File: src/rtl/lif_tdm_scheduler_pkg.sv
// rtl/lif_tdm_scheduler_pkg.sv - shared FSM states, default widths and saturating add for the LIF scheduler
package lif_pkg;

  typedef enum logic [1:0] {
    ST_IDLE,
    ST_UPDATE,
    ST_EMIT,
    ST_DONE
  } lif_state_e;

  localparam int DEF_NUM_NEURONS   = 4;
  localparam int DEF_STATE_W       = 8;
  localparam int DEF_CUR_W         = 4;
  localparam int DEF_LEAK_SHIFT    = 3;
  localparam int DEF_REFRACT_TICKS = 2;

  function automatic logic [31:0] sat_add(input logic [31:0] a, input logic [31:0] b,
                                          input logic [31:0] max_val);
    logic [32:0] sum;
    logic [31:0] res;
    sum = {1'b0, a} + {1'b0, b};
    res = (sum > {1'b0, max_val}) ? max_val : sum[31:0];
    return res;
  endfunction

endpackage

File: src/rtl/lif_tdm_scheduler_if.sv
// rtl/lif_tdm_scheduler_if.sv - spike event valid/ready stream between scheduler and consumer
interface lif_tdm_scheduler_if #(
  parameter int IDX_W = 2
);
  logic             spike_valid;
  logic             spike_ready;
  logic [IDX_W-1:0] spike_idx;

  modport master(output spike_valid, output spike_idx, input spike_ready);
  modport slave(input spike_valid, input spike_idx, output spike_ready);
endinterface

File: src/rtl/lif_tdm_scheduler_update.sv
// rtl/lif_tdm_scheduler_update.sv - combinational leak/integrate/saturate/compare for one neuron
module lif_update
  import lif_pkg::*;
#(
  parameter int STATE_W    = DEF_STATE_W,
  parameter int CUR_W      = DEF_CUR_W,
  parameter int LEAK_SHIFT = DEF_LEAK_SHIFT
) (
  input  logic [STATE_W-1:0] s,
  input  logic [CUR_W-1:0]   cur,
  input  logic [STATE_W-1:0] thresh,
  input  logic               inhibit,
  output logic [STATE_W-1:0] next_s,
  output logic               spike
);
  localparam logic [31:0] MAX_S = 32'((64'd1 << STATE_W) - 64'd1);

  logic [31:0] leaked;
  logic [31:0] cur_ext;
  logic [31:0] sum;

  assign leaked  = 32'(s - (s >> LEAK_SHIFT));
  // A refractory neuron still leaks but integrates nothing and cannot fire.
  assign cur_ext = inhibit ? 32'd0 : 32'(cur);
  assign sum     = sat_add(leaked, cur_ext, MAX_S);
  assign spike   = !inhibit && (sum >= 32'(thresh));
  assign next_s  = spike ? '0 : STATE_W'(sum);
endmodule

File: src/rtl/lif_tdm_scheduler.sv
// rtl/lif_tdm_scheduler.sv - TDM LIF sweep scheduler; optional refractory counters under LIF_REFRACTORY_EN
module lif_tdm_scheduler
  import lif_pkg::*;
#(
  parameter int NUM_NEURONS   = DEF_NUM_NEURONS,
  parameter int STATE_W       = DEF_STATE_W,
  parameter int CUR_W         = DEF_CUR_W,
  parameter int LEAK_SHIFT    = DEF_LEAK_SHIFT,
  parameter int REFRACT_TICKS = DEF_REFRACT_TICKS,
  localparam int IDX_W        = $clog2(NUM_NEURONS)
) (
  input  logic                         clk,
  input  logic                         rst,
  input  logic                         tick,
  input  logic [STATE_W-1:0]           thresh,
  input  logic [NUM_NEURONS*CUR_W-1:0] cur_in,
  lif_tdm_scheduler_if.master          spk,
  output logic                         busy,
  output logic                         done,
  output logic                         overrun,
  input  logic [IDX_W-1:0]             dbg_sel,
  output logic [STATE_W-1:0]           dbg_state
);
  lif_state_e                   state_q, state_d;
  logic [IDX_W-1:0]             idx_q;
  logic [IDX_W-1:0]             spike_idx_q;
  logic [STATE_W-1:0]           thresh_q;
  logic [NUM_NEURONS*CUR_W-1:0] cur_q;
  logic [STATE_W-1:0]           mem [NUM_NEURONS];
  logic                         overrun_q;
  logic                         last;
  logic                         inhibit;
  logic                         spike;
  logic [STATE_W-1:0]           next_s;
  logic [CUR_W-1:0]             cur_sel;

  assign last    = (idx_q == IDX_W'(NUM_NEURONS - 1));
  assign cur_sel = cur_q[idx_q*CUR_W +: CUR_W];

  lif_update #(
    .STATE_W   (STATE_W),
    .CUR_W     (CUR_W),
    .LEAK_SHIFT(LEAK_SHIFT)
  ) u_update (
    .s      (mem[idx_q]),
    .cur    (cur_sel),
    .thresh (thresh_q),
    .inhibit(inhibit),
    .next_s (next_s),
    .spike  (spike)
  );

`ifdef LIF_REFRACTORY_EN
  localparam int RC_W = $clog2(REFRACT_TICKS + 1);
  logic [RC_W-1:0] rc_q [NUM_NEURONS];

  assign inhibit = (rc_q[idx_q] != '0);

  always_ff @(posedge clk) begin
    if (rst) begin
      for (int i = 0; i < NUM_NEURONS; i++) rc_q[i] <= '0;
    end else if (state_q == ST_UPDATE) begin
      if (inhibit) rc_q[idx_q] <= rc_q[idx_q] - 1'b1;
      else if (spike) rc_q[idx_q] <= RC_W'(REFRACT_TICKS);
    end
  end
`else
  assign inhibit = 1'b0;
`endif

  always_comb begin
    state_d = state_q;
    case (state_q)
      ST_IDLE:   if (tick) state_d = ST_UPDATE;
      ST_UPDATE: begin
        if (spike) state_d = ST_EMIT;
        else if (last) state_d = ST_DONE;
      end
      ST_EMIT:   if (spk.spike_ready) state_d = last ? ST_DONE : ST_UPDATE;
      ST_DONE:   state_d = ST_IDLE;
      default:   state_d = ST_IDLE;
    endcase
  end

  assign spk.spike_valid = (state_q == ST_EMIT);
  assign spk.spike_idx   = spike_idx_q;
  assign busy            = (state_q == ST_UPDATE) || (state_q == ST_EMIT);
  assign done            = (state_q == ST_DONE);
  assign overrun         = overrun_q;
  assign dbg_state       = mem[dbg_sel];

  always_ff @(posedge clk) begin
    if (rst) begin
      state_q     <= ST_IDLE;
      idx_q       <= '0;
      spike_idx_q <= '0;
      thresh_q    <= '0;
      cur_q       <= '0;
      overrun_q   <= 1'b0;
      for (int i = 0; i < NUM_NEURONS; i++) mem[i] <= '0;
    end else begin
      state_q <= state_d;
      if (tick && state_q != ST_IDLE) overrun_q <= 1'b1;
      case (state_q)
        ST_IDLE: begin
          if (tick) begin
            thresh_q <= thresh;
            cur_q    <= cur_in;
            idx_q    <= '0;
          end
        end
        ST_UPDATE: begin
          mem[idx_q] <= next_s;
          if (spike) spike_idx_q <= idx_q;
          else if (!last) idx_q <= idx_q + 1'b1;
        end
        ST_EMIT: begin
          if (spk.spike_ready && !last) idx_q <= idx_q + 1'b1;
        end
        default: ;
      endcase
    end
  end
endmodule

File: src/flat_wrapper.sv
// flat-port wrapper written by rule: the top's interface ports become plain ports
module lif_tdm_scheduler_flat import lif_pkg::*;
#(
  parameter int NUM_NEURONS   = DEF_NUM_NEURONS,
  parameter int STATE_W       = DEF_STATE_W,
  parameter int CUR_W         = DEF_CUR_W,
  parameter int LEAK_SHIFT    = DEF_LEAK_SHIFT,
  parameter int REFRACT_TICKS = DEF_REFRACT_TICKS,
  localparam int IDX_W        = $clog2(NUM_NEURONS)
)
  (clk, rst, tick, thresh, cur_in, busy, done, overrun, dbg_sel, dbg_state, spk_spike_valid, spk_spike_idx, spk_spike_ready);
  lif_tdm_scheduler_if #(.IDX_W((2))) spk_i ();
  input  logic clk;
  input  logic rst;
  input  logic tick;
  input  logic [STATE_W-1:0] thresh;
  input  logic [NUM_NEURONS*CUR_W-1:0] cur_in;
  output logic busy;
  output logic done;
  output logic overrun;
  input  logic [IDX_W-1:0] dbg_sel;
  output logic [STATE_W-1:0] dbg_state;
  output wire logic [$bits(spk_i.spike_valid)-1:0] spk_spike_valid;
  output wire logic [$bits(spk_i.spike_idx)-1:0] spk_spike_idx;
  input wire logic [$bits(spk_i.spike_ready)-1:0] spk_spike_ready;
  assign spk_spike_valid = spk_i.spike_valid;
  assign spk_spike_idx = spk_i.spike_idx;
  assign spk_i.spike_ready = spk_spike_ready;
  lif_tdm_scheduler #(.NUM_NEURONS(NUM_NEURONS), .STATE_W(STATE_W), .CUR_W(CUR_W), .LEAK_SHIFT(LEAK_SHIFT), .REFRACT_TICKS(REFRACT_TICKS)) u_core (.clk(clk), .rst(rst), .tick(tick), .thresh(thresh), .cur_in(cur_in), .spk(spk_i), .busy(busy), .done(done), .overrun(overrun), .dbg_sel(dbg_sel), .dbg_state(dbg_state));
endmodule
File: config.mk
export PLATFORM = ihp-sg13g2
export DESIGN_NAME = lif_tdm_scheduler_flat
export DESIGN_NICKNAME = d
export VERILOG_FILES = /design/src/rtl/lif_tdm_scheduler_pkg.sv /design/src/rtl/lif_tdm_scheduler_if.sv /design/src/rtl/lif_tdm_scheduler_update.sv /design/src/rtl/lif_tdm_scheduler.sv /design/src/flat_wrapper.sv
export SDC_FILE = /design/constraint.sdc
export NUM_CORES = 1
export LEC_CHECK = 0
export BUFFER_PORTS_ARGS = -buffer_cell sg13g2_buf_2
export CAP_MARGIN = 20
export CORE_MARGIN = 25
export CORE_UTILIZATION = 55
export CTS_CLUSTER_SIZE = 8
export DETAILED_ROUTE_END_ITERATION = 7
export MAX_ROUTING_LAYER = Metal4
export PLACE_DENSITY = 0.76
export SKIP_CTS_REPAIR_TIMING = 1
export SLEW_MARGIN = 30
export SYNTH_ARGS = -nofsm -noshare
export SYNTH_HDL_FRONTEND = slang
export SYNTH_SLANG_ARGS = --single-unit
File: constraint.sdc
create_clock -name clk -period 2.9 [get_ports clk]
set_input_delay 0.725 -clock clk [delete_from_list [all_inputs] [get_ports clk]]
set_output_delay 0.725 -clock clk [all_outputs]
set_load 0.005 [all_outputs]
Word level (Yosys, flattened, before mapping):

Memories as Yosys holds them, arrays and structs flattened. A register that Yosys moved wholly into a read port is not among the register bits.
Cells that the tools add are included.
Widths: inputs -> output; s select.

* add/sub/neg operators: 3
* reduce and logical (&&, ||, !) cells: 12
* multiplexer cells: 23
* order comparisons: 2
* shifts and indexed selects: 1
* eq/ne operators: 10

Operator list (count)
* $add 32x4->33: 1
* $gt 33x8->1 const B: 1
* $ge 32x8->1: 1
* $mux 32: 1
* $mux 2: 12
* $mux 8: 2
* $shiftx 16x5->4: 1
* $sub 8x5->9: 1
* $pmux 2 s4: 1
* $reduce_or 8->1: 1
* $eq 2x2->1 const B: 3
* $mux 1: 6
* $ne 2x2->1 const B: 3
* $pmux 2 s3: 1
* $reduce_and 5->1: 1
* $ne 2x1->1 const B: 2
* $reduce_and 2->1: 2
* $ne 3x2->1 const B: 1
* $reduce_and 3->1: 1
* $reduce_bool 3->1: 1
* $add 2x1->2 const B: 1
* $eq 2x1->1 const B: 1
* $logic_and 1x1->1: 2
* $logic_not 2->1: 1
* 3 further kinds: 3

* bits in registers: 31
* output and inout port bits: 14
* bits of input ports: 30
* memory bits (writable): 32
* memories kept: 1
* word-level logic and storage cells: 58

Memory list
* u_core.mem: words 4, bits a word 8, read ports 2, clocked after memory_dff 1, write ports 4, RTL line lif_tdm_scheduler.sv:29 `logic [STATE_W-1:0] mem [NUM_NEURONS];`

Logic depth before layout (Yosys ltp):

Gate-level depths: netlist of the first run.

* depth after elaboration: 9
* gate-level depth with buffers: 19
* depth with buffers taken out: 13

Modules after synthesis:

From an unflattened synthesis of the first run, not the netlist that was laid out.

* cells, all modules: 498
* area total of the unflattened synthesis: 8097.4 sq um

Modules (own cells, without submodules)
* lif_tdm_scheduler: cells each 311, times used 1, area an instance 6163.4 sq um
* lif_update: cells each 187, times used 1, area an instance 1933.9 sq um

Worst setup path before layout of the first run:

Ideal clock, no wire load.

* path type: reg2reg
* start point: register (tool-made name)
* end point: register (tool-made name)
* stages on the path, launching flop included: 17
* required time: 2757 ps
* slack: 323 ps
* arrival time: 2433 ps
* cells stage by stage: dfrbpq_1 buf_16 mux4_1 buf_8 xor2_1 nor3_1 a221oi_1 o21ai_1 nand3b_1 buf_4 and2_2 a221oi_1 xnor2_1 a221oi_1 nor4_2 mux2_2 a221oi_1

==> reports/metrics.cfg, run 1 <==
[floorplan]
num_tap_cells=0
die-area_mm2=0.0280
pin_count=44
die_w_um=167
initial_core_util_pct=57.3
num_rows=30
core-area_mm2=0.0132
die_h_um=167

[yosys]
synth_top_area_cell=dfrbpq_1
synthCells=466
ys_seq_area_share_pct=42.0
yosys.area_share.simple_pct=21.7
yosys_register_bits=65
avgSynthCellArea_um2=16.3
synth_top_cell_area_share_pct=42.0
synth_area_mm2=0.00758
synth_compound_area_share_pct=13.9
synth_mux_area_share_pct=11.8
synth_comb_area_leader=simple AND/OR/NAND/NOR gates
synth_xor_area_share_pct=2.30
ys_types=38
ys_warn_count=1
ys.flop_type=dfrbpq_1
synth_area_leaders=dfrbpq_1 (42%), nand2_1 (12%), mux4_1 (10%)

[clock_tree]
cts_inserted_buffers=17
clock_latency_ns=0.34
tritoncts=built
cts_root_buf=buf_4
numClockSinks=65
htreeDepth=4
clk_pin_slew_worst_paths_ns=0.03
cts_max_path_buffers=2

[power]
finalPower_mw=2.35
pwr-share-comb_pct=14.9
clkPwrFrac_pct=30.1
powerDensity_mw_per_mm2=263
p_seq_share_pct=54.9
peakVddDrop_uv=4330
switching_power_uw=478
power_leakage_nw=311
swShare_pct=20.4
p_int_mw=1.87

[run_status]
violations=fanout limit
status=complete, but fails checks

[place]
gp_congestion=0.613
place_hpwl_mm=11.9
portBuffers=43
dpl_cell_area_mm2=0.00817

[sta]
slew_headroom_pct=71.4
timing.final.crit_share_pct=96.6
finalSetupViolCount=0
worst_pin_slew_ns=0.718
finalHoldViolations=0
slew_viol_final=0
skew_ns=0.00883
fin_crit_ns=2.80
drv_fanout=1
whs_ns=0.296
max_freq_ghz=0.357

[setup_path]
critPathRequiredTime_ns=3.08
worstSetupPathType=register to register
crit_top_cell=a221oi_1
crit_chain=buf_8, mux4_1, buf_1, nor2b_1, a221oi_1, buf_2, o21ai_1, nand3b_1, and2_2, a221oi_1, buf_2, xnor2_1, a221oi_1, nor4_2, buf_1, mux2_2, a221oi_1
crit_path_max_fanout=8
crit_buf_inv=5
crit_path_end_kind=register
slowest_stage=mux4_1
arrival_ns=2.98
critPathTopFamily=compound AO/OA/AOI/OAI gates
critPathMaxStageDelay_ns=0.33
cp-start-kind=register

[layout]
final_nets=648
final_cell_mix=nand2_1 (125), tiehi (65), dfrbpq_1 (62)
syn2layout_area_growth_pct=17.6
final_common_cell=nand2_1
fill_cells=679
final_area_mm2=0.00891
antenna_cells=0
drive_gt1_share_pct=14.1
fin_util_pct=67.4

[grt]
grt_max_degree=17
grt_pass1_wl_mm=24.2
track_usage_pct=10.5
globalRoute.totalOverflow=0
grt_pass1_vias=3749
antenna_found_initial=0

[flow_run]
max_cap_violations=0

[drt]
viasPerCell=5.93
drtPass1Iterations=4
wl_per_cell_um=24.5
detail_route.drc_violations=0
vias=3743
postRouteWirelength_mm=15.4
drt_iter0_markers=217
final_antenna_net_count=0

[min_path]
hold_class=register to register

## registers in the layout, indices dropped and copies added, names as in the netlist, named ones only
name                  flops
u_core.spk.spike_idx      2
u_core.state_q            2
u_core.overrun            1
u_core.mem               32
u_core.thresh_q           8
u_core.idx_q              2
u_core.cur_q             16
## cells in the mapped netlist (all sizes together), types with 4 or more instances
library cell  instances
nor3                 10
nor2b                11
buf                  33
or2                   7
o21ai                48
xnor2                 8
mux2                  7
a221oi                5
dfrbpq               65
inv                  16
nand2b               10
a21oi                42
and2                  6
nor2                 23
a22oi                 8
mux4                 20
nand2               125
a21o                  5
xor2                  4
## per-stage QoR
| step | cells | setup TNS [ns] | setup WS [ns] |
|---|---|---|---|
| 2_1_floorplan | 530 | 0 | 0.323 |
| 3_3_place_gp | 575 | 0 | 0.132 |
| 3_5_place_dp | 575 | -2.86 | -0.119 |
| 4_1_cts | 607 | -3.17 | -0.128 |
| 5_1_grt | 631 | -0.121 | -0.0409 |
| 6_report | 631 | 0 | 0.0996 |
## per-layer routing
metal   vias up  global-route usage, %  routed length (µm)
Metal2     1704                   19.4                8030
Metal5        -                      -                   0
Metal1     1914                      -                   -
Metal3      125                   11.2                6430
Metal4        0                  0.794                 971
## path summary, 6_finish.rpt
kind	from	to	slack, ns	cells past startpoint
worst max-delay path	register	u_core.idx_q[0]$_SDFFE_PP0P_	0.1	17
worst min-delay path	u_core.cur_q[11]$_SDFFE_PP0P_	u_core.cur_q[11]$_SDFFE_PP0P_	0.30	2
worst max register to register	register	u_core.idx_q[0]$_SDFFE_PP0P_	0.1	17
worst min register to register	u_core.cur_q[11]$_SDFFE_PP0P_	u_core.cur_q[11]$_SDFFE_PP0P_	0.30	2
## final cells by class
cell class / count / area [µm²] / area share, %
tie cells: 65 / 472 / 5.29
clock inverters: 15 / 81.6 / 0.916
multi-input cells: 351 / 3800 / 42.6
clock buffers: 17 / 392 / 4.40
inverters: 16 / 87.1 / 0.977
flip-flops and latches: 65 / 3190 / 35.8
repair buffers: 102 / 889 / 9.98
## cells by family (layout without fill, tap and decap cells)
group           Yosys count  after routing
simple gates            204            204
compound gates          108            108
xor+xnor                 12             12
buf+inv                  49            150
flops                    65             65
other cells               1             65
mux                      27             27
## power groups by stage
stage / logic [mW] / clock network [mW] / registers (mW)
after global routing: 0.383 / 0.755 / 1.29
after global placement: 0.310 / 0 / 1.30
after detailed placement: 0.319 / 0 / 1.30
after floorplan: 0.287 / 0 / 1.29
after CTS: 0.320 / 0.717 / 1.29
final: 0.351 / 0.706 / 1.29
## worst register-to-register path, stage by stage, from the launching register on
cell and delay, ns:
dfrbpq_2 0.19, buf_8 0.09, mux4_1 0.33, buf_1 0.12, nor2b_1 0.08, a221oi_1 0.09, buf_2 0.11, o21ai_1 0.13
nand3b_1 0.16, and2_2 0.13, a221oi_1 0.13, buf_2 0.13, xnor2_1 0.18, a221oi_1 0.15, nor4_2 0.18, buf_1 0.12
mux2_2 0.18, a221oi_1 0.17
Power figures use the tool's default switching activity.
==> run 2, diff against run 1 <==
--- a/config.mk
+++ b/config.mk
@@ -8,11 +8,11 @@
 export BUFFER_PORTS_ARGS = -buffer_cell sg13g2_buf_2
 export CAP_MARGIN = 20
 export CORE_MARGIN = 25
-export CORE_UTILIZATION = 55
+export CORE_UTILIZATION = 54
 export CTS_CLUSTER_SIZE = 8
 export DETAILED_ROUTE_END_ITERATION = 7
 export MAX_ROUTING_LAYER = Metal4
-export PLACE_DENSITY = 0.76
+export PLACE_DENSITY = 0.78
 export SKIP_CTS_REPAIR_TIMING = 1
 export SLEW_MARGIN = 30
 export SYNTH_ARGS = -nofsm -noshare
==> constraint.sdc (replaced) <==
create_clock -name clk -period 2.4 [get_ports clk]
set_input_delay 0.6 -clock clk [delete_from_list [all_inputs] [get_ports clk]]
set_output_delay 0.6 -clock clk [all_outputs]
set_load 0.005 [all_outputs]
==> reports/metrics.cfg, run 2 (same netlist as run 1, synthesis figures left out) <==
[setup_path]
crit_path_max_fanout=6  ; was 8
cp-start-kind=register  ; unchanged
crit_buf_inv=2  ; was 5
arrival_ns=2.94  ; was 2.98 ns
crit_path_end_kind=register  ; unchanged
slowest_stage=mux4_1  ; unchanged
critPathRequiredTime_ns=2.57  ; was 3.08 ns
critPathMaxStageDelay_ns=0.27  ; was 0.33 ns
crit_top_cell=a221oi_1  ; unchanged
crit_chain=buf_8, mux4_1, nand2b_2, a21oi_2, o21ai_1, mux2_1, nand3b_1, and2_2, a221oi_1, xnor2_1, a221oi_1, nor4_2, buf_1, mux2_2, a221oi_1  ; was buf_8, mux4_1, buf_1, nor2b_1, a221oi_1, buf_2, o21ai_1, nand3b_1, and2_2, a221oi_1, buf_2, xnor2_1, a221oi_1, nor4_2, buf_1, mux2_2, a221oi_1
worstSetupPathType=register to register  ; unchanged
critPathTopFamily=compound AO/OA/AOI/OAI gates  ; unchanged

[flow_run]
max_cap_violations=0  ; unchanged

[power]
power_leakage_nw=287  ; was 311 nW
clkPwrFrac_pct=29.7  ; was 30.1%
peakVddDrop_uv=2480  ; was 4330 µV
finalPower_mw=2.90  ; was 2.35 mW
switching_power_uw=601  ; was 478 µW
p_int_mw=2.30  ; was 1.87 mW
pwr-share-comb_pct=16.6  ; was 14.9%
p_seq_share_pct=53.7  ; was 54.9%
powerDensity_mw_per_mm2=304  ; was 263 mW/mm²
swShare_pct=20.7  ; was 20.4%

[clock_tree]
clk_pin_slew_worst_paths_ns=0.03  ; about the same
cts_root_buf=buf_4  ; unchanged
numClockSinks=65  ; unchanged
cts_max_path_buffers=2  ; unchanged
cts_inserted_buffers=17  ; unchanged
htreeDepth=4  ; unchanged
clock_latency_ns=0.34  ; about the same
tritoncts=built  ; unchanged

[place]
place_hpwl_mm=12.8  ; was 11.9 mm
dpl_cell_area_mm2=0.00890  ; was 0.00817 mm²
portBuffers=43  ; unchanged
dp_cells=659  ; was 575
gp_congestion=0.606  ; was 0.613
place_ws_ns=-0.395  ; was -0.119 ns

[sta]
timing.final.crit_share_pct=115  ; was 96.6%
finalHoldViolations=0  ; unchanged
slew_viol_final=0  ; unchanged
slew_headroom_pct=70.1  ; was 71.4%
rsz0062_at_grt=yes
setup_slack_ns=-0.369  ; was 0.0996 ns
worst_pin_slew_ns=0.749  ; was 0.718 ns
finalSetupViolCount=40  ; was 0
skew_ns=0.00734  ; was 0.00883 ns
drv_fanout=1  ; unchanged
fin_crit_ns=2.77  ; was 2.80 ns
max_freq_ghz=0.361  ; was 0.357 GHz

[grt]
grt_pass1_wl_mm=26.3  ; was 24.2 mm
track_usage_pct=11.2  ; was 10.5%
antenna_found_initial=0  ; unchanged
globalRoute.totalOverflow=0  ; unchanged
grt_pass1_vias=4052  ; was 3749
grt_max_degree=17  ; unchanged

[layout]
fill_cells=648  ; was 679
syn2layout_area_growth_pct=25.8  ; was 17.6%
final_common_cell=nand2_1  ; unchanged
largest_reg_flops=32  ; unchanged
top_regs=u_core.mem x32, u_core.cur_q x16, u_core.thresh_q x8  ; unchanged
fin_util_pct=71.5  ; was 67.4%
final_area_mm2=0.00953  ; was 0.00891 mm²
final_nets=717  ; was 648
largest_register=u_core.mem  ; unchanged
drive_gt1_share_pct=13.1  ; was 14.1%
final_cell_mix=nand2_1 (125), buf_1 (114), tiehi (65)  ; was nand2_1 (125), tiehi (65), dfrbpq_1 (62)
final_cells=700  ; was 631
antenna_cells=0  ; unchanged

[floorplan]
initial_core_util_pct=56.8  ; was 57.3%
core-area_mm2=0.0133  ; was 0.0132 mm²
num_tap_cells=0  ; unchanged
num_rows=30  ; unchanged
die-area_mm2=0.0284  ; was 0.0280 mm²
die_h_um=168  ; was 167 µm
die_w_um=168  ; was 167 µm
pin_count=44  ; unchanged

[drt]
postRouteWirelength_mm=16.9  ; was 15.4 mm
wl_metal3_mm=7.01  ; was 6.43 mm
wl_per_cell_um=24.1  ; was 24.5 µm
viasPerCell=5.87  ; was 5.93
vias=4112  ; was 3743
drt_iter0_markers=295  ; was 217
detail_route.drc_violations=0  ; unchanged
dr_wl_metal4_mm=1.14  ; was 971 µm
drtPass1Iterations=4  ; unchanged
final_antenna_net_count=0  ; unchanged
metal2_length_mm=8.71  ; was 8.03 mm

[min_path]
hold_class=register to register  ; unchanged

[run_status]
violations=fanout limit, setup timing  ; was fanout limit
status=complete, but fails checks  ; unchanged

[run 2: cell count changes in the layout (fill, tap and decap cells not counted), moves of 2 or more]
cell and delta:
dfrbpq_2 -2, dfrbpq_1 +2, buf_16 +3, buf_2 +3
buf_4 -2, buf_1 +64
[run 2: path summary, 6_finish.rpt]
kind | startpoint | endpoint | slack (ns) | cells after the start
hold / removal | u_core.overrun$_SDFFE_PP0P_ | u_core.overrun$_SDFFE_PP0P_ | 0.29 | 2
setup / recovery | register | u_core.idx_q[0]$_SDFFE_PP0P_ | -0.37 | 15
hold reg to reg | u_core.overrun$_SDFFE_PP0P_ | u_core.overrun$_SDFFE_PP0P_ | 0.29 | 2
setup reg to reg | register | u_core.idx_q[0]$_SDFFE_PP0P_ | -0.37 | 15
[run 2: worst min-delay path, cell delays in order (launching register included)]
cell and delay (ns):
dfrbpq_1 0.18, inv_1 0.03, a21oi_1 0.05
[run 2: cell type report]
type                       count  area, µm²  area share (%)
multi-input combinational    351       3800            39.9
sequential                    65       3190            33.4
timing repair buffer         171       1510            15.9
tie                           65        472            4.95
clock buffer                  17        392            4.11
inverter                      16       87.1           0.913
clock inverter                15       81.6           0.856
[run 2: metal layers]
metal	track usage [%]	up-vias	part of all wire, %
Metal1	-	2062	-
Metal2	21.0	1866	52
Metal3	11.9	184	42
Metal4	0.474	0	6.7
Metal5	-	-	0
[run 2: power groups by stage]
stage	sequential (mW)	combinational (mW)	clock, mW
floorplan	1.56	0.346	0
global placement	1.57	0.425	0
global route	1.56	0.519	0.919
detailed placement	1.57	0.438	0
finish	1.56	0.480	0.860
CTS	1.56	0.441	0.869
[run 2: per-stage QoR]
stage               TNS (ns)  hold slack [ns]
global route          -19.45            0.304
finish                -12.71            0.295
detailed placement    -13.66            0.283
floorplan              -3.93            0.271
CTS                   -14.47            0.293
global placement       -9.97            0.279
==> run 3, diff against run 2 <==
--- a/config.mk
+++ b/config.mk
@@ -8,13 +8,15 @@
 export BUFFER_PORTS_ARGS = -buffer_cell sg13g2_buf_2
 export CAP_MARGIN = 20
 export CORE_MARGIN = 25
-export CORE_UTILIZATION = 54
+export CORE_UTILIZATION = 55
 export CTS_CLUSTER_SIZE = 8
 export DETAILED_ROUTE_END_ITERATION = 7
 export MAX_ROUTING_LAYER = Metal4
-export PLACE_DENSITY = 0.78
+export PLACE_DENSITY = 0.79
+export SETUP_SLACK_MARGIN = 0.02
 export SKIP_CTS_REPAIR_TIMING = 1
 export SLEW_MARGIN = 30
 export SYNTH_ARGS = -nofsm -noshare
 export SYNTH_HDL_FRONTEND = slang
+export SYNTH_HIERARCHICAL = 1
 export SYNTH_SLANG_ARGS = --single-unit
==> reports/metrics.cfg, run 3 <==
[run_status]
status=complete, but fails checks  ; unchanged
violations=fanout limit, setup timing  ; unchanged

[clock_tree]
numClockSinks=65  ; unchanged
clock_latency_ns=0.34  ; about the same
cts_inserted_buffers=17  ; unchanged
clk_pin_slew_worst_paths_ns=0.03  ; about the same
cts_max_path_buffers=2  ; unchanged
cts_root_buf=buf_4  ; unchanged
tritoncts=built  ; unchanged
htreeDepth=4  ; unchanged

[sta]
fin_crit_ns=3.15  ; was 2.77 ns
drv_fanout=1  ; unchanged
skew_ns=0.00864  ; was 0.00734 ns
setup_slack_ns=-0.750  ; was -0.369 ns
whs_ns=0.302  ; was 0.295 ns
finalSetupViolCount=40  ; unchanged
finalHoldViolations=0  ; unchanged
max_freq_ghz=0.317  ; was 0.361 GHz
rsz0062_at_grt=yes  ; unchanged
setup_tns_ns=-22.35  ; was -12.71 ns
worst_pin_slew_ns=0.262  ; was 0.749 ns
slew_headroom_pct=89.5  ; was 70.1%
timing.final.crit_share_pct=131  ; was 115%
slew_viol_final=0  ; unchanged

[drt]
wl_per_cell_um=22.4  ; was 24.1 µm
final_antenna_net_count=0  ; unchanged
postRouteWirelength_mm=17.4  ; was 16.9 mm
viasPerCell=5.75  ; was 5.87
drt_iter0_markers=278  ; was 295
detail_route.drc_violations=0  ; unchanged
metal2_length_mm=9.03  ; was 8.71 mm
vias=4474  ; was 4112
dr_wl_metal4_mm=1.24  ; was 1.14 mm
drtPass1Iterations=6  ; was 4
wl_metal3_mm=7.13  ; was 7.01 mm

[yosys]
ys_types=42  ; was 38
ys_seq_area_share_pct=39.3  ; was 42.0%
synth_area_mm2=0.00810  ; was 0.00758 mm²
yosys_register_bits=65  ; unchanged
synthCells=498  ; was 466
ys.flop_type=dfrbpq_1  ; unchanged
ys_warn_count=5  ; was 1
synth_common_cells=nand2_1 (79), dfrbpq_1 (65), o21ai_1 (58), a21oi_1 (51), inv_1 (28)  ; was nand2_1 (125), dfrbpq_1 (65), o21ai_1 (48), a21oi_1 (39), nor2_1 (23)
synth_area_leaders=dfrbpq_1 (39%), mux4_1 (9.4%), nand2_1 (7.1%)  ; was dfrbpq_1 (42%), nand2_1 (12%), mux4_1 (10%)
avgSynthCellArea_um2=16.3  ; about the same
synth_top_area_cell=dfrbpq_1  ; unchanged
synth_top_cell_area_share_pct=39.3  ; was 42.0%
yosysMostFrequentCell=nand2_1  ; unchanged

[power]
peakVddDrop_uv=9270  ; was 2480 µV
swShare_pct=21.5  ; was 20.7%
switching_power_uw=634  ; was 601 µW
p_int_mw=2.32  ; was 2.30 mW
powerDensity_mw_per_mm2=288  ; was 304 mW/mm²
power_leakage_nw=301  ; was 287 nW
pwr-share-comb_pct=18.5  ; was 16.6%
clkPwrFrac_pct=29.1  ; was 29.7%
p_seq_share_pct=52.4  ; was 53.7%

[min_path]
min_delay_path_depth=2  ; unchanged
hold_class=register to register  ; unchanged

[layout]
final_cell_mix=buf_1 (153), nand2_1 (79), dfrbpq_1 (65), tiehi (65), o21ai_1 (58)  ; was nand2_1 (125), buf_1 (114), tiehi (65)
top_regs=u_core/mem x32, u_core/cur_q x16, u_core/thresh_q x8  ; was u_core.mem x32, u_core.cur_q x16, u_core.thresh_q x8
final_nets=795  ; was 717
final_common_cell=buf_1  ; was nand2_1
antenna_cells=0  ; unchanged
largest_register=u_core/mem  ; was u_core.mem
drive_gt1_share_pct=13.9  ; was 13.1%
syn2layout_area_growth_pct=26.6  ; was 25.8%
largest_reg_flops=32  ; unchanged

[setup_path]
arrival_ns=3.35  ; was 2.94 ns
r2r_cells=22  ; was 15
critPathRequiredTime_ns=2.60  ; was 2.57 ns
worstSetupPathType=register to register  ; unchanged
crit_path_max_fanout=8  ; was 6
cp-start-kind=register  ; unchanged
crit_path_end_kind=register  ; unchanged

[floorplan]
num_rows=31  ; was 30
core-area_mm2=0.0141  ; was 0.0133 mm²
die_w_um=171  ; was 168 µm
pin_count=44  ; unchanged
die_h_um=171  ; was 168 µm
initial_core_util_pct=57.4  ; was 56.8%
die-area_mm2=0.0294  ; was 0.0284 mm²
num_tap_cells=0  ; unchanged

[grt]
globalRoute.totalOverflow=0  ; unchanged
track_usage_pct=11.3  ; was 11.2%
grt_util_metal3_pct=12.3  ; was 11.9%
grt_pass1_vias=4489  ; was 4052
grt_pass1_wl_mm=27.7  ; was 26.3 mm
grt.busiest_layer=Metal2  ; unchanged
antenna_found_initial=0  ; unchanged
use_metal4_pct=0.280  ; was 0.474%
grt_max_degree=17  ; unchanged
use_metal2_pct=21.1  ; was 21.0%

[place]
place_hpwl_mm=13.4  ; was 12.8 mm
gp_congestion=0.624  ; was 0.606
portBuffers=43  ; unchanged
place_ws_ns=-0.651  ; was -0.395 ns

[flow_run]
max_cap_violations=0  ; unchanged

-- run 3: power groups by stage --
stage / logic [mW] / clock network, mW / registers [mW]
6_report: 0.547 / 0.858 / 1.55
5_1_grt: 0.602 / 0.920 / 1.55
3_3_place_gp: 0.491 / 0 / 1.56
3_5_place_dp: 0.507 / 0 / 1.56
2_1_floorplan: 0.387 / 0 / 1.56
4_1_cts: 0.511 / 0.868 / 1.55
-- run 3: metrics by stage --
stage          std cells  utilization [%]  power, mW  area [µm²]
6_report             778             72.6       2.95       10200
3_3_place_gp         727             67.8       2.05        9570
4_1_cts              759             71.1       2.93       10000
2_1_floorplan        567                -       1.94        8620
5_1_grt              778             72.6       3.07       10200
3_5_place_dp         727             67.8       2.07        9570
-- run 3: worst max-delay path, stage by stage, from the launching register on --
cell,delay [ns]
dfrbpq_1,0.19
buf_8,0.10
mux4_1,0.31
buf_1,0.11
xor2_1,0.11
a21oi_1,0.10
a22oi_1,0.14
buf_8,0.12
buf_2,0.08
a22oi_1,0.12
a21oi_1,0.10
o21ai_1,0.16
o21ai_1,0.12
o21ai_1,0.19
nand3_1,0.13
and4_1,0.12
a21o_1,0.12
o21ai_1,0.11
and2_2,0.14
a21o_1,0.08
a22oi_1,0.11
a21o_1,0.17
a21oi_2,0.09
-- run 3: worst paths after layout --
path	startpoint	end	slack, ns
max	register	register	-0.75
min	u_core/overrun$_SDFFE_PP0P_	u_core/overrun$_SDFFE_PP0P_	0.30
max reg2reg	register	register	-0.75
min reg2reg	u_core/overrun$_SDFFE_PP0P_	u_core/overrun$_SDFFE_PP0P_	0.30
-- run 3: logic make-up (layout without fill, tap and decap cells) --
family / Yosys count / count (layout) / share of synthesized area (%)
xor+xnor: 16 / 16 / 2.87
mux: 26 / 26 / 10.8
compound gates: 128 / 128 / 15.2
simple gates: 200 / 200 / 22.6
other cells: 2 / 71 / 0.179
buf+inv: 61 / 272 / 9.12
flops: 65 / 65 / 39.3
-- run 3: final cells by class --
cell class	instances	area [µm²]
timing repair buffer	211	1720
clock buffer	17	392
tie	71	515
clock inverter	15	81.6
multi-input combinational	370	4190
inverter	29	167
fill	652	3870
sequential	65	3180
-- run 3: routing by layer --
metal,share of wire [%],vias up
Metal1,-,2286
Metal2,52,1988
Metal3,41,200
Metal4,7.1,0
Metal5,0,-
